### src/rtl/muon_daq_pkg.sv
`default_nettype none
// ============================================================================
// Module   : muon_daq_pkg
// Purpose  : Shared types and constants for the muon DAQ pulse channels.
// Revision : 1.0 - initial release
// ============================================================================
package muon_daq_pkg;

    localparam int c_drop_cnt_width = 16;
    localparam int c_def_ts_width   = 32;
    localparam int c_def_width_bits = 16;

    typedef enum logic [1:0] {
        IDLE = 2'd0,
        HIGH = 2'd1,
        DEAD = 2'd2
    } pec_state_t;

    // Record layout at the default channel widths; FIFO words use the same order.
    typedef struct packed {
        logic [c_def_ts_width-1:0]   ts;
        logic [c_def_width_bits-1:0] width;
    } pulse_event_t;

endpackage
`default_nettype wire

### src/rtl/event_fifo.sv
`default_nettype none
// ============================================================================
// Module   : event_fifo
// Purpose  : Show-ahead synchronous FIFO with async reset, one extra pointer bit.
// Revision : 1.0 - initial release
// ============================================================================
module event_fifo #(
    parameter int DEPTH      = 16,
    parameter int DATA_WIDTH = 48
) (
    input  logic                  clk,
    input  logic                  rst,
    input  logic                  i_push,
    input  logic [DATA_WIDTH-1:0] i_data,
    input  logic                  i_pop,
    output logic [DATA_WIDTH-1:0] o_data,
    output logic                  o_full,
    output logic                  o_empty
);

    localparam int c_aw = $clog2(DEPTH);

    logic [c_aw:0]           wr_ptr_q, wr_ptr_d;
    logic [c_aw:0]           rd_ptr_q, rd_ptr_d;
    logic [DATA_WIDTH-1:0]   mem_q [DEPTH];
    logic                    w_wr_en;
    logic                    w_rd_en;

    always_comb begin
        o_empty  = (wr_ptr_q == rd_ptr_q);
        o_full   = (wr_ptr_q[c_aw] != rd_ptr_q[c_aw]) &&
                   (wr_ptr_q[c_aw-1:0] == rd_ptr_q[c_aw-1:0]);
        w_rd_en  = i_pop & ~o_empty;
        // A full FIFO still accepts a write when the head leaves on the same edge.
        w_wr_en  = i_push & (~o_full | w_rd_en);
        wr_ptr_d = w_wr_en ? wr_ptr_q + 1'b1 : wr_ptr_q;
        rd_ptr_d = w_rd_en ? rd_ptr_q + 1'b1 : rd_ptr_q;
        o_data   = o_empty ? '0 : mem_q[rd_ptr_q[c_aw-1:0]];
    end

    always_ff @(posedge clk or posedge rst) begin
        if (rst) begin
            wr_ptr_q <= '0;
            rd_ptr_q <= '0;
        end else begin
            wr_ptr_q <= wr_ptr_d;
            rd_ptr_q <= rd_ptr_d;
        end
    end

    always_ff @(posedge clk) begin
        if (w_wr_en) begin
            mem_q[wr_ptr_q[c_aw-1:0]] <= i_data;
        end
    end

endmodule
`default_nettype wire

### src/rtl/pulse_event_capture.sv
`default_nettype none
// ============================================================================
// Module   : pulse_event_capture
// Purpose  : Timestamps and measures pulses on one channel, queues event records.
// Revision : 1.0 - initial release
// ============================================================================
module pulse_event_capture
    import muon_daq_pkg::*;
#(
    parameter int TS_WIDTH   = 32,
    parameter int WIDTH_BITS = 16,
    parameter int DEPTH      = 16,
    parameter int MIN_WIDTH  = 2,
    parameter int DEADTIME   = 4
) (
    input  logic                        clk,
    input  logic                        rst,
    input  logic                        i_signal,
    output logic [TS_WIDTH-1:0]         o_ts,
    output logic [WIDTH_BITS-1:0]       o_width,
    output logic                        o_valid,
    input  logic                        i_ready,
    output logic                        o_full,
    output logic [c_drop_cnt_width-1:0] o_drop_count
);

    localparam int                     c_ew        = TS_WIDTH + WIDTH_BITS;
    localparam int                     c_dcw       = (DEADTIME > 1) ? $clog2(DEADTIME) : 1;
    localparam logic [WIDTH_BITS-1:0]  c_width_max = '1;
    localparam logic [WIDTH_BITS-1:0]  c_min_w     = WIDTH_BITS'(MIN_WIDTH);
    localparam logic [c_dcw-1:0]       c_dead_load = c_dcw'((DEADTIME > 0) ? DEADTIME - 1 : 0);

    pec_state_t                   state_q, state_d;
    logic [TS_WIDTH-1:0]          ts_cnt_q, ts_cnt_d;
    logic [TS_WIDTH-1:0]          ts_pend_q, ts_pend_d;
    logic [WIDTH_BITS-1:0]        width_q, width_d;
    logic [c_dcw-1:0]             dead_q, dead_d;
    logic [c_drop_cnt_width-1:0]  drop_q, drop_d;
    logic                         prev_q, prev_d;

    logic                         w_rise;
    logic                         w_push;
    logic                         w_pop;
    logic                         w_fifo_full;
    logic                         w_fifo_empty;
    logic [c_ew-1:0]              w_head;

    always_comb begin
        ts_cnt_d  = ts_cnt_q + 1'b1;
        prev_d    = i_signal;
        state_d   = state_q;
        ts_pend_d = ts_pend_q;
        width_d   = width_q;
        dead_d    = dead_q;
        w_push    = 1'b0;
        w_rise    = i_signal & ~prev_q;

        case (state_q)
            IDLE: begin
                if (w_rise) begin
                    ts_pend_d = ts_cnt_q;
                    width_d   = WIDTH_BITS'(1);
                    state_d   = HIGH;
                end
            end
            HIGH: begin
                if (i_signal) begin
                    if (width_q != c_width_max) begin
                        width_d = width_q + 1'b1;
                    end
                end else begin
                    w_push = (width_q >= c_min_w);
                    if (DEADTIME > 0) begin
                        state_d = DEAD;
                        dead_d  = c_dead_load;
                    end else begin
                        state_d = IDLE;
                    end
                end
            end
            DEAD: begin
                // Last dead cycle returns to IDLE so the next edge lands at F+DEADTIME+1.
                if (dead_q == '0) begin
                    state_d = IDLE;
                end else begin
                    dead_d = dead_q - 1'b1;
                end
            end
            default: state_d = IDLE;
        endcase
    end

    always_comb begin
        w_pop  = ~w_fifo_empty & i_ready;
        drop_d = drop_q;
        if (w_push && w_fifo_full && !w_pop && (drop_q != '1)) begin
            drop_d = drop_q + 1'b1;
        end
    end

    always_ff @(posedge clk or posedge rst) begin
        if (rst) begin
            state_q   <= IDLE;
            ts_cnt_q  <= '0;
            ts_pend_q <= '0;
            width_q   <= '0;
            dead_q    <= '0;
            drop_q    <= '0;
            prev_q    <= 1'b1;
        end else begin
            state_q   <= state_d;
            ts_cnt_q  <= ts_cnt_d;
            ts_pend_q <= ts_pend_d;
            width_q   <= width_d;
            dead_q    <= dead_d;
            drop_q    <= drop_d;
            prev_q    <= prev_d;
        end
    end

    event_fifo #(
        .DEPTH      (DEPTH),
        .DATA_WIDTH (c_ew)
    ) u_event_fifo (
        .clk     (clk),
        .rst     (rst),
        .i_push  (w_push),
        .i_data  ({ts_pend_q, width_q}),
        .i_pop   (w_pop),
        .o_data  (w_head),
        .o_full  (w_fifo_full),
        .o_empty (w_fifo_empty)
    );

    assign o_ts         = w_head[c_ew-1:WIDTH_BITS];
    assign o_width      = w_head[WIDTH_BITS-1:0];
    assign o_valid      = ~w_fifo_empty;
    assign o_full       = w_fifo_full;
    assign o_drop_count = drop_q;

endmodule
`default_nettype wire
### config.mk
export PLATFORM = asap7
export DESIGN_NAME = pulse_event_capture
export DESIGN_NICKNAME = d
export VERILOG_FILES = /design/src/rtl/muon_daq_pkg.sv /design/src/rtl/event_fifo.sv /design/src/rtl/pulse_event_capture.sv
export SDC_FILE = /design/constraint.sdc
export NUM_CORES = 1
export LEC_CHECK = 0
export BUFFER_PORTS_ARGS = -buffer_cell BUFx2_ASAP7_75t_R
export CAP_MARGIN = 40
export CORE_MARGIN = 2
export CORE_UTILIZATION = 49
export CORNER = TC
export CTS_CLUSTER_SIZE = 25
export DETAILED_ROUTE_END_ITERATION = 16
export GPL_TIMING_DRIVEN = 1
export PLACE_DENSITY = 0.69
export SLEW_MARGIN = 20
export SYNTH_ARGS = -nofsm -noshare
export SYNTH_HDL_FRONTEND = slang
export SYNTH_HIERARCHICAL = 1
export SYNTH_MINIMUM_KEEP_SIZE = 0
export SYNTH_SLANG_ARGS = --single-unit
### constraint.sdc
# times in ps, capacitances in fF
create_clock -name clk -period 470 [get_ports clk]
set_input_delay 70.5 -clock clk [delete_from_list [all_inputs] [get_ports clk]]
set_output_delay 70.5 -clock clk [all_outputs]
set_load 5 [all_outputs]
; ---- Yosys cells after proc, flatten, opt, wreduce, memory -nomap -nowiden
; Memories as Yosys holds them, arrays and structs flattened.
; Cells that the tools add are included.
[classes]
addsub = 6
magnitude_cmp = 1
n_eq_ne = 13
n_mux = 16
bitwise_logic = 8
reduce_logical = 13
[ops]
columns = cell, count
row1 = $mux W16, 3
row2 = $mux W48, 1
row3 = $add A16 B1 Y16 const B, 2
row4 = $add A32 B1 Y32 const B, 1
row5 = $ne A16 B16 Y1 const B, 2
row6 = $pmux W16 S2, 1
row7 = $ge A16 B2 Y1 const B, 1
row8 = $ne A2 B2 Y1 const B, 6
row9 = $add A5 B1 Y5 const B, 2
row10 = $mux W2, 5
row11 = $pmux W2 S3, 1
row12 = $reduce_and A3 Y1, 2
row13 = $eq A5 B5 Y1, 1
row14 = $and A1 B1 Y1, 4
row15 = $eq A4 B4 Y1, 1
row16 = $logic_and A1 B1 Y1, 4
row17 = $logic_not A2 Y1, 2
row18 = $mux W1, 4
row19 = $pmux W2 S2, 1
row20 = $reduce_and A4 Y1, 1
row21 = $reduce_bool A2 Y1, 2
row22 = $not A1 Y1, 3
row23 = $eq A2 B1 Y1 const B, 1
row24 = $eq A2 B2 Y1 const B, 1
row25 = other kinds (5), 5
[word_totals]
ff_bits = 111
ramBits = 768
in_bits = 4
output_inout_bits = 66
word_cells = 67
mem_count = 1
[memory_table]
columns = memory, words, width, read_ports, rd_clocked_by_memory_dff, wr, line
row1 = u_event_fifo.mem_q, 16, 48, 1, 0, 1, event_fifo.sv:25  ; logic [DATA_WIDTH-1:0] mem_q [DEPTH];

; ---- Logic depth before layout (Yosys ltp)
; Gate-level depths: netlist (run 1).
[logic_depth]
word_depth = 8
ltp_mapped = 13
mapped_depth_nobuf = 9

; ---- Cells and area by module
; The synthesis (run 1) kept the hierarchy.
[modules_own_cells]
columns = mod, n_inst, cells_each, area_per_inst_um2, seq_area_each_um2
row1 = event_fifo, 1, 4070, 527.738, 227.740
row2 = pulse_event_capture, 1, 466, 71.500, 38.287

; ---- Least setup slack after synthesis (run 1)
; Ideal clock, no wire load.
[synth_path]
path_type = register -> register
startpoint = register u_event_fifo.rd_ptr_q[1]
endpoint = register u_event_fifo.wr_ptr_q[4]
setup_time_ps = 27.0
arrival_time_ps = 424.3
t_required_ps = 443.0
setup_slack_ps = 18.6
stages_incl_launch_ff = 13
path_buffers = 3
period_less_slack_ps = 451.4
path_cell_list = DFFASRHQNx1 > BUFx4f > XOR2x2 > OR5x1 > INVx1 > INVx1 > AND2x2 > INVx1 > BUFx2 > AOI21x1 > NAND2x2 > BUFx3 > XOR2x1
[synth_between]
elab_chain_cells = 6
elab_cells_between_ends = 9
cone_classes = eq/ne (2) / bitwise (6) / reduce/logical (1)
[synth_rtl]
columns = element, line
row1 = "start, declared", event_fifo.sv:24  ; logic [c_aw:0] rd_ptr_q, rd_ptr_d;
row2 = "start signal, assigned", event_fifo.sv:47  ; rd_ptr_q <= rd_ptr_d;
row3 = $eq A5 B5 Y1, event_fifo.sv:30  ; o_empty = (wr_ptr_q == rd_ptr_q);
row4 = named net w_fifo_empty, pulse_event_capture.sv:45  ; logic w_fifo_empty;
row5 = $not A1 Y1, --
row6 = named net o_valid, pulse_event_capture.sv:21  ; output logic o_valid,
row7 = $and A1 B1 Y1, pulse_event_capture.sv:94  ; w_pop = ~w_fifo_empty & i_ready;
row8 = named net w_pop, pulse_event_capture.sv:43  ; logic w_pop;
row9 = $and A1 B1 Y1, event_fifo.sv:33  ; w_rd_en = i_pop & ~o_empty;
row10 = $or A1 B1 Y1, event_fifo.sv:35  ; w_wr_en = i_push & (~o_full | w_rd_en);
row11 = $and A1 B1 Y1, event_fifo.sv:35
row12 = "end signal, assigned", event_fifo.sv:46  ; wr_ptr_q <= wr_ptr_d;
row13 = "end, declared", event_fifo.sv:23  ; logic [c_aw:0] wr_ptr_q, wr_ptr_d;
; The timed path passes the listed nets, and every way through them passes these cells.
; A chain may end at the register's enable or synchronous reset.

; ---- Worst setup path in the final report (run 1)
[layout_path]
startpoint = register u_event_fifo.rd_ptr_q[3]
endpoint = output o_ts[17]
[layout_between]
elab_chain_cells = 2
elab_cells_between_ends = 3
cone_classes = eq/ne (1) / mux (1) / memory (1)
[layout_rtl]
columns = element, line
row1 = $mem_v2 Z16 W48 / $eq A5 B5 Y1 (equally long branches), --
row2 = $mux W48 (*), event_fifo.sv:38  ; o_data = o_empty ? '0 : mem_q[rd_ptr_q[c_aw-1:0]];
row3 = "end, declared", pulse_event_capture.sv:19  ; output logic [TS_WIDTH-1:0] o_ts,
; Every way passes the cells marked *; elsewhere a longest branch is shown, timed or not.

==> flow_metrics.py, run 1 <==
metrics = {
    "logic_synthesis": {
        "synthTopCellsByArea": "DFFHQNx1, NAND2x1, OA21x2",
        "yosysSeqAreaShare": 0.444,
        "synth-xor-area-share": 0.0118,
        "synthAdderAreaFrac": 0,
        "synthesis.instances": 4536,
        "yosysTopAreaCell": "DFFHQNx1",
        "synth_common_cells": "NAND2x1, DFFHQNx1, OA21x2",
        "ys_ff_latch": 879,
        "async_flop_share": 0.126,
        "yosys.area_share.simple": 0.234,
        "synth_top_area_frac": 0.374,
        "synth_ff_type": "DFFHQNx1",
        "synth_compound_area_frac": 0.231,
        "synth_comb_area_leader": "simple AND/OR/NAND/NOR gates",
        "synth_most_common_cell": "NAND2x1",
        "synth.distinct_cells": 36,
        "netlist_area_um2": 599,
        "synth_warnings": 33,
        "syn_avg_cell_area_um2": 0.132,
    },
    "sta": {
        "tns_ps": -1917,
        "finClkSkew_ps": 13.6,
        "worst_pin_slew_ps": 210,
        "setup_slack_ps": -57.6,
        "drv_slew": 0,
        "max_freq_mhz": 1900,
        "slew-limit-headroom": 0.343,
        "min_period_ps": 528,
        "rsz0062_at_grt": "true",
        "final_hold_viol_count": 0,
        "final-setup-viol-count": 49,
        "fin_crit_sh": 1.12,
    },
    "cts": {
        "root_buffer": "BUFx8",
        "clk_pin_slew_worst_paths_ps": 20,
        "ctsLongestPathBuffers": 3,
        "cts.htree.levels": 2,
        "cts_tree": "built",
        "insertion_delay_ps": 109,
        "cts.sink_count": 879,
        "numCtsBuffers": 48,
    },
    "placed_design": {
        "gp_congestion": 0.548,
        "hpwl_um": 7230,
        "placed_cells": 4743,
        "portBuffers": 69,
    },
    "grt": {
        "grt_pass1_wl_um": 19100,
        "grt_pass1_vias": 33758,
        "grt_usage": 0.0974,
        "grt_start_max_net_pins": 94,
        "grt_overflow": 0,
    },
    "worst_setup_path": {
        "crit_top_cell": "BUFx3",
        "cp_max_fo": 57,
        "slowest_delay_ps": 74,
        "reg2reg_depth": 11,
        "worstPathArrival_ps": 457,
        "start_kind": "flip-flop",
        "crit_type": "reg2out",
        "timing.critical_path.slowest_stage_cell": "OA211x2",
        "cp_num_cells": 8,
        "crit_family": "compound AO/OA/AOI/OAI gates",
        "cp.required_ps": 400,
        "critPathCaptureType": "primary output",
        "critPathBufInv": 4,
        "path_cells": "BUFx6f -> BUFx3 -> BUFx16f -> OA211x2 -> OR3x1 -> OA21x2 -> AND3x1 -> BUFx3",
    },
    "floorplanning": {
        "die-area_um2": 1520,
        "core_region_area_um2": 1210,
        "rows": 128,
        "fp.dieH_um": 39.0,
        "ioPinCount": 70,
        "initial_core_util": 0.497,
        "die_w_um": 39.0,
    },
    "run": {
        "max_cap_viol_count": 0,
    },
    "pwr": {
        "leakage_nw": 580,
        "power.density_nw_per_um2": 15400,
        "irDropWorstVdd_mv": 7.15,
    },
    "routing": {
        "dr_total_vias": 39343,
        "dr.pass1.iters": 4,
        "finalWirelength_um": 13100,
        "antenna_left": 0,
        "detail_route.wl_per_cell_um": 2.69,
        "route.detailed.drc": 0,
        "dr.first_iter.drc_count": 832,
        "vias_per_cell": 8.05,
    },
    "status": {
        "violations": "negative setup slack",
        "run_status": "finished, violations left",
    },
    "finish": {
        "synthToLayoutAreaGrowth_pct": 6.56,
        "num_antenna_cells": 0,
        "finalNonFillerCells": 4889,
        "drive_above_1_share": 0.350,
        "final_nets": 4533,
        "n_fill_cell": 5963,
    },
    "worst_hold_path": {
        "hp-class": "in2async",
    },
}
path summary, 6_finish.rpt:
| path | from | endpoint | slack [ps] |
|---|---|---|---|
| min reg2reg | o_drop_count[15]$_DFFE_PP0P_ | o_drop_count[15]$_DFFE_PP0P_ | 61 |
| max | u_event_fifo/rd_ptr_q[3]$_DFFE_PP0P_ | o_ts[17] | -58 |
| max reg2reg | u_event_fifo/rd_ptr_q[3]$_DFFE_PP0P_ | u_event_fifo/mem_q[7][18]$_DFFE_PP_ | -0.1 |
| min in group clk | i_signal | prev_q$_DFF_PP1_ | 16 |
| min | rst | ts_pend_q[31]$_DFFE_PP0P_ | 8 |
| max in group asynchronous | rst | ts_pend_q[4]$_DFFE_PP0P_ | 332 |
sequential cells by signal, indices dropped and copies added, names as in the netlist:
| signal | count |
|---|---|
| o_drop_count | 16 |
| u_event_fifo/wr_ptr_q | 5 |
| dead_q | 2 |
| ts_cnt_q | 32 |
| ts_pend_q | 32 |
| u_event_fifo/mem_q | 768 |
| state_q | 2 |
| u_event_fifo/rd_ptr_q | 5 |
| prev_q | 1 |
| width_q | 16 |
logic make-up after synthesis:
group | Yosys count
buffers and inverters | 726
AOI/OAI and AO/OA | 1307
DFF | 879
other | 2
and+or+nand+nor | 1578
xor gates and xnor gates | 44
metrics by stage:
stage | total power [mW] | setup WS, ps | util | hold slack, ps | area, um^2
after CTS | 9.67 | -36.6 | 0.523 | 3.16 | 631
after global placement | 7.70 | 25.7 | 0.497 | 60.3 | 599
final | 9.86 | -57.6 | 0.530 | 8.48 | 639
after floorplan | 7.13 | 14.4 | - | 57.0 | 604
after global routing | 10.1 | -71.3 | 0.530 | 7.50 | 639
after detailed placement | 7.72 | 22.0 | 0.498 | 61.0 | 600
routing by layer:
layer	wire length [um]	part of all wire	GRT usage	vias up
M7	0	0	0	-
M6	0	0	0	0
M5	149	0.011	0.00975	0
M4	1300	0.099	0.0186	139
M3	6240	0.48	0.194	2154
M2	5440	0.41	0.251	22145
M1	-	-	-	14905
tightest hold or removal path, stage by stage:
cell   delay (ps)
BUFx2          15
BUFx2          21
INVx3          46
power by group:
group | internal [mW] | total [mW] | leakage (nW) | switching (mW)
logic | 2.26 | 4.52 | 358 | 2.26
clock network | 0.911 | 1.71 | 32.7 | 0.795
registers | 3.18 | 3.64 | 189 | 0.453
total | 6.36 | 9.86 | 580 | 3.51
layout by cell type (no fill, tap or decap), drive strengths merged, types with 97 or more instances in the layout:
cell	netlist	final
NAND2	1149	1149
DFFHQN	768	768
OA21	757	757
INV	329	344
BUF	397	305
OA211	243	243
AO21	176	176
DFFASRHQN	111	111
TIEHI	2	111
AND3	97	97
cell type report:
| class | count | area, um^2 | area share |
|---|---|---|---|
| Clock buffer | 74 | 20.0 | 0.0314 |
| Clock inverter | 15 | 1.31 | 0.00205 |
| Inverter | 329 | 14.8 | 0.0231 |
| Multi-Input combinational cell | 2929 | 289 | 0.453 |
| Sequential cell | 879 | 266 | 0.417 |
| Tap cell | 321 | 9.36 | 0.0147 |
| Tie cell | 111 | 4.86 | 0.00760 |
| Timing Repair Buffer | 231 | 32.8 | 0.0514 |
timing repair:
action,CTS,global route
endpoints found under the hold margin,50,0
setup buffers,15,10
resized for setup,172,88
hold buffers,4,0
pin swaps,85,69
cloned,16,12
endpoints found under the setup margin,48,65
No activity file was read; power rests on OpenSTA's default activity.
==> run 2: changes to the inputs <==
Settings changed: SYNTH_HIERARCHICAL 1 to not set, SYNTH_MINIMUM_KEEP_SIZE 0 to not set.
==> run 2 against run 1 <==
Net effect: the flow still finishes with violations (negative setup slack); die area is 4.0% higher; via count is 11% higher; synthesized area rose by 4.4%; fmax rose by 2.9%; clock skew down 1.7 ps; setup slack better by 15 ps; critical path type unchanged.
==> flow_metrics.py, run 2 <==
metrics = {
    "worst_setup_path": {
        "crit_type": "reg2out",
        "critPathCaptureType": "primary output",
        "r2r_end": "u_event_fifo.mem_q[11][30]$_DFFE_PP_",
        "reg2reg_slack_ps": 5,
        "worstPathArrival_ps": 442,
        "reg2reg_from": "u_event_fifo.rd_ptr_q[3]$_DFFE_PP0P_",
        "cp.required_ps": 400,
        "start_kind": "flip-flop",
        "reg2reg_depth": 9,
        "cp_max_fo": 8,
    },
    "finish": {
        "largest_reg_flops": 768,
        "finalNonFillerCells": 5075,
        "synthToLayoutAreaGrowth_pct": 5.94,
        "final_nets": 4713,
        "layout_common_cells": "DFFHQNx1, AOI21x1, NAND2x1, INVx1, AND3x1",
        "drive_above_1_share": 0.316,
        "num_antenna_cells": 0,
        "final_common_cell": "DFFHQNx1",
    },
    "run": {
        "max_cap_viol_count": 0,
    },
    "sta": {
        "fin_crit_sh": 1.09,
        "final_hold_viol_count": 0,
        "slew-limit-headroom": 0.267,
        "finClkSkew_ps": 11.9,
        "hold_ws_ps": 14.1,
        "drv_slew": 0,
        "worst_pin_slew_ps": 234,
        "final-setup-viol-count": 49,
        "rsz0062_at_grt": "true",
        "max_freq_mhz": 1950,
        "setup_slack_ps": -42.5,
        "min_period_ps": 512,
    },
    "logic_synthesis": {
        "async_flop_share": 0.126,
        "syn_avg_cell_area_um2": 0.131,
        "synthesis.instances": 4765,
        "synth_warnings": 1,
        "synth_top_area_frac": 0.358,
        "synth.distinct_cells": 38,
        "yosysTopAreaCell": "DFFHQNx1",
        "synth_common_cells": "DFFHQNx1, NAND2x1, AOI21x1",
        "netlist_area_um2": 626,
        "synth_most_common_cell": "DFFHQNx1",
        "ys_ff_latch": 879,
        "yosysSeqAreaShare": 0.425,
        "synthTopCellsByArea": "DFFHQNx1, AOI21x1, NAND2x1",
        "synth_ff_type": "DFFHQNx1",
    },
    "cts": {
        "insertion_delay_ps": 106,
        "clk_pin_slew_worst_paths_ps": 18,
        "root_buffer": "BUFx8",
        "numCtsBuffers": 48,
        "cts_tree": "built",
        "ctsLongestPathBuffers": 3,
        "cts.htree.levels": 2,
        "cts.sink_count": 879,
    },
    "floorplanning": {
        "ioPinCount": 70,
        "fp.dieH_um": 39.7,
        "rows": 131,
        "core_region_area_um2": 1260,
        "initial_core_util": 0.496,
        "die_w_um": 39.7,
        "die-area_um2": 1580,
    },
    "status": {
        "violations": "negative setup slack",
        "run_status": "finished, violations left",
    },
    "routing": {
        "antenna_left": 0,
        "finalWirelength_um": 15700,
        "route.detailed.drc": 0,
        "vias_per_cell": 8.59,
        "wl_m4_um": 1960,
        "dr.pass1.iters": 4,
        "detail_route.wl_per_cell_um": 3.09,
        "dr.first_iter.drc_count": 1077,
        "m2Wirelength_um": 5950,
        "dr_total_vias": 43611,
        "wl_m3_um": 7540,
    },
    "pwr": {
        "power.density_nw_per_um2": 14600,
        "leakage_nw": 643,
        "p_total_mw": 9.66,
        "irDropWorstVdd_mv": 5.45,
    },
    "placed_design": {
        "hpwl_um": 8450,
        "gp_congestion": 0.553,
        "portBuffers": 69,
        "placed_cells": 4926,
    },
    "grt": {
        "grt_overflow": 0,
        "grt_pass1_wl_um": 22500,
        "grt_usage": 0.114,
        "grt_pass1_vias": 37029,
        "grt_start_max_net_pins": 164,
    },
    "worst_hold_path": {
        "hp-class": "in2async",
    },
}
[run 2: cell types whose count changed after synthesis, sizes merged, moves of 55 or more]
cell	change
AND2	+245
AO21	-55
BUF	+80
OR4	-61
AOI21	+523
OA211	+144
OR3	+130
OAI21	-59
OA21	-430
AND3	+309
INV	+111
NAND2	-571
[run 2: power breakdown]
| group | internal [mW] | leakage, nW | switching [mW] | total (mW) |
|---|---|---|---|---|
| Sequential | 2.99 | 184 | 0.562 | 3.55 |
| Clock | 0.861 | 30.6 | 0.793 | 1.65 |
| Combinational | 2.22 | 429 | 2.23 | 4.45 |
[run 2: cells by family after synthesis]
| kind of cell | Yosys count | synth area share |
|---|---|---|
| AND/OR/NAND/NOR | 1530 | 0.217 |
| AO/OA/AOI/OAI | 1386 | 0.246 |
| buffers and inverters | 917 | 0.0989 |
| flip-flops | 879 | 0.425 |
| XOR/XNOR | 52 | 0.0134 |
| other | 1 | 0.0000699 |
[run 2: layout make-up]
class	instances	area [um^2]
clock buffers	79	19.4
clock inverters	9	1.08
fillers	6229	598
inverters	440	19.7
multi-input cells	2968	303
flip-flops and latches	879	266
well taps	328	9.56
tie cells	111	4.86
repair buffers	261	39.2
[run 2: how the worst max path moves through the flow]
stage | from | endpoint | slack (ps) | depth (start not counted)
2_1_floorplan | u_event_fifo.rd_ptr_q[0]$_DFFE_PP0P_ | o_ts[31] | 98 | 9
3_3_place_gp | u_event_fifo.rd_ptr_q[3]$_DFFE_PP0P_ | o_width[13] | 31 | 8
3_5_place_dp | u_event_fifo.rd_ptr_q[3]$_DFFE_PP0P_ | o_ts[25] | 28 | 8
4_1_cts | u_event_fifo.rd_ptr_q[0]$_DFFE_PP0P_ | o_ts[20] | -40 | 10
5_1_grt | u_event_fifo.rd_ptr_q[0]$_DFFE_PP0P_ | o_ts[21] | -56 | 10
6_report | u_event_fifo.rd_ptr_q[0]$_DFFE_PP0P_ | o_ts[19] | -42 | 10
[run 2: stage by stage]
stage	utilization	TNS (ps)	worst slack, ps	area [um^2]
2_1_floorplan	-	0	98.3	631
3_3_place_gp	0.490	0	30.5	618
3_5_place_dp	0.491	0	28.3	619
4_1_cts	0.520	-1635	-40.2	656
5_1_grt	0.526	-2244	-56.1	663
6_report	0.526	-1478	-42.5	663
[run 2: worst max-delay path, cell delays in order (launching register included)]
cell	delay, ps
DFFASRHQNx1	66
BUFx6f	33
BUFx12f	27
BUFx12f	22
BUFx4	37
NAND2x1	10
OA211x2	37
OR3x1	29
AND3x1	17
OA21x2	24
BUFx3	23
[run 2: per-layer routing]
layer / vias up / track usage / part of all wire
M7: - / 0 / 0
M6: 0 / 0 / 0
M5: 0 / 0.0128 / 0.013
M4: 175 / 0.0252 / 0.13
M3: 3087 / 0.230 / 0.48
M2: 24657 / 0.285 / 0.38
M1: 15692 / - / -
[run 2: repair_timing]
item	4_1_cts	5_1_grt
endpoints found under the setup margin	49	131
setup buffers	9	8
resized for setup	254	64
endpoints found under the hold margin	20	0
pin swaps	27	29
gates cloned	24	14
hold buffers	5	0
==> run 3: changes to the inputs <==
Settings changed: BUFFER_PORTS_ARGS -buffer_cell BUFx2_ASAP7_75t_R to -buffer_cell BUFx3_ASAP7_75t_R, HOLD_SLACK_MARGIN set to 12.0.
==> run 3 against run 2 <==
Net effect: the flow still finishes with violations (negative setup slack); utilization rose by 0.29 points; critical endpoint is now o_ts[12]; clock skew rose by 1.7 ps; die area did not move; fmax fell by 1.5%; highest routed layer is now M6; register-to-register slack got worse by 50 ps.
==> flow_metrics.py, run 3 (synthesized netlist as in run 2, its figures left out) <==
metrics = {
    "status": {
        "run_status": "finished, violations left",
        "violations": "negative setup slack",
    },
    "grt": {
        "grt_pass1_wl_um": 22600,
        "grt_start_max_net_pins": 171,
        "grt_pass1_vias": 37180,
        "grt_overflow": 0,
        "grt_usage": 0.114,
    },
    "pwr": {
        "power_frac_seq": 0.362,
        "p_int_mw": 6.20,
        "p_total_mw": 9.78,
        "irDropWorstVdd_mv": 7.63,
        "p_comb_frac": 0.471,
        "leakage_nw": 652,
        "p_clk_frac": 0.167,
        "power.density_nw_per_um2": 14700,
        "p_sw_mw": 3.58,
        "switching_share": 0.366,
    },
    "cts": {
        "cts.sink_count": 879,
        "ctsLongestPathBuffers": 3,
        "clk_pin_slew_worst_paths_ps": 18,
        "insertion_delay_ps": 108,
        "numCtsBuffers": 47,
        "cts_tree": "built",
        "cts.htree.levels": 2,
        "root_buffer": "BUFx8",
    },
    "routing": {
        "finalWirelength_um": 15600,
        "route.detailed.drc": 0,
        "vias_per_cell": 8.62,
        "dr.pass1.iters": 4,
        "detail_route.wl_per_cell_um": 3.06,
        "antenna_left": 0,
        "dr.first_iter.drc_count": 941,
        "dr_total_vias": 43933,
    },
    "finish": {
        "drive_above_1_share": 0.309,
        "num_antenna_cells": 0,
        "post-route-util": 0.529,
        "multi_input_area_um2": 300,
        "layout_common_cells": "DFFHQNx1, AOI21x1, NAND2x1, INVx1, AND3x1",
        "n_fill_cell": 6173,
        "regArea_um2": 266,
        "final_nets": 4736,
        "synthToLayoutAreaGrowth_pct": 6.53,
        "final_common_cell": "DFFHQNx1",
        "largest_reg_flops": 768,
    },
    "sta": {
        "min_period_ps": 521,
        "fin_crit_sh": 1.11,
        "setup_slack_ps": -50.5,
        "final_hold_viol_count": 0,
        "drv_slew": 0,
        "rsz0062_at_grt": "true",
        "slew-limit-headroom": 0.0624,
        "finClkSkew_ps": 13.7,
        "tns_ps": -4065,
        "worst_pin_slew_ps": 300,
        "final-setup-viol-count": 161,
        "max_freq_mhz": 1920,
    },
    "worst_hold_path": {
        "hp-class": "in2async",
    },
    "placed_design": {
        "portBuffers": 69,
        "hpwl_um": 8250,
        "gp_congestion": 0.561,
    },
    "run": {
        "max_cap_viol_count": 0,
    },
    "worst_setup_path": {
        "crit_type": "reg2out",
        "worstPathArrival_ps": 450,
        "cp_max_fo": 51,
        "cp.required_ps": 400,
        "critPathCaptureType": "primary output",
        "start_kind": "flip-flop",
    },
    "floorplanning": {
        "rows": 131,
        "core_region_area_um2": 1260,
        "fp.dieH_um": 39.7,
        "initial_core_util": 0.496,
        "die_w_um": 39.7,
        "die-area_um2": 1580,
        "ioPinCount": 70,
    },
}
## run 3: cell types whose count changed in the layout (fill, tap and decap cells not counted), sizes merged
cell / change
CKINVDC: -2
BUF: +24
INV: +1
## run 3: layout make-up
| cell class | count | area share |
|---|---|---|
| tie | 111 | 0.00728 |
| timing repair buffer | 285 | 0.0697 |
| multi-input combinational | 2968 | 0.451 |
| inverter | 440 | 0.0292 |
| tap | 328 | 0.0143 |
| sequential | 879 | 0.399 |
| clock buffer | 79 | 0.0289 |
| clock inverter | 8 | 0.000853 |
## run 3: power groups by stage
stage / registers (mW) / clock network, mW / logic, mW
final: 3.55 / 1.63 / 4.60
after global routing: 3.57 / 1.69 / 4.76
after CTS: 3.55 / 1.63 / 4.45
after detailed placement: 3.62 / 0 / 3.81
after global placement: 3.61 / 0 / 3.79
after floorplan: 3.34 / 0 / 3.47
## run 3: final timing paths
| kind | depth (start not counted) | to | slack (ps) | start |
|---|---|---|---|---|
| max in group asynchronous | 8 | ts_pend_q[22]$_DFFE_PP0P_ | 303 | rst |
| min in group clk | 4 | prev_q$_DFF_PP1_ | 31 | i_signal |
| setup / recovery | 7 | o_ts[12] | -51 | u_event_fifo.rd_ptr_q[3]$_DFFE_PP0P_ |
| hold reg to reg | 1 | u_event_fifo.mem_q[13][45]$_DFFE_PP_ | 52 | u_event_fifo.mem_q[13][45]$_DFFE_PP_ |
| hold / removal | 5 | o_drop_count[3]$_DFFE_PP0P_ | 27 | rst |
| setup reg to reg | 10 | u_event_fifo.mem_q[10][36]$_DFFE_PP_ | -45 | u_event_fifo.rd_ptr_q[3]$_DFFE_PP0P_ |
## run 3: what timing repair did
| item | CTS | global route |
|---|---|---|
| setup endpoints to repair | 49 | 49 |
| resized for setup | 247 | 43 |
| pin swaps | 54 | 43 |
| setup buffers | 16 | 4 |
| hold buffers | 6 | 2 |
| hold endpoints to repair | 55 | 16 |
| cloned | 48 | 12 |
## run 3: stage by stage
step / setup WS, ps / area [um^2] / cells / hold slack, ps
after floorplan: 98.3 / 631 / 4875 / 51.5
after global placement: 45.6 / 619 / 4914 / 52.6
after detailed placement: 38.0 / 619 / 4916 / 53.1
after CTS: -28.5 / 661 / 5073 / 12.1
after global routing: -62.6 / 667 / 5098 / 21.9
final: -50.5 / 667 / 5098 / 26.7
## run 3: per-layer routing
metal,wire (um),share of wire,vias to the layer above,global-route usage
M1,-,-,15739,-
M2,5900,0.38,24945,0.287
M3,7550,0.48,3100,0.231
M4,1990,0.13,147,0.0229
M5,162,0.010,2,0.0108
M6,3,0.00019,0,0
M7,0,0,-,0
## run 3: worst max-delay path: stages, from the launching register on
cell	delay, ps
DFFASRHQNx1	59
BUFx6f	25
INVx6	20
OA211x2	84
OR3x1	31
AND3x1	21
OA21x2	30
BUFx6f	23
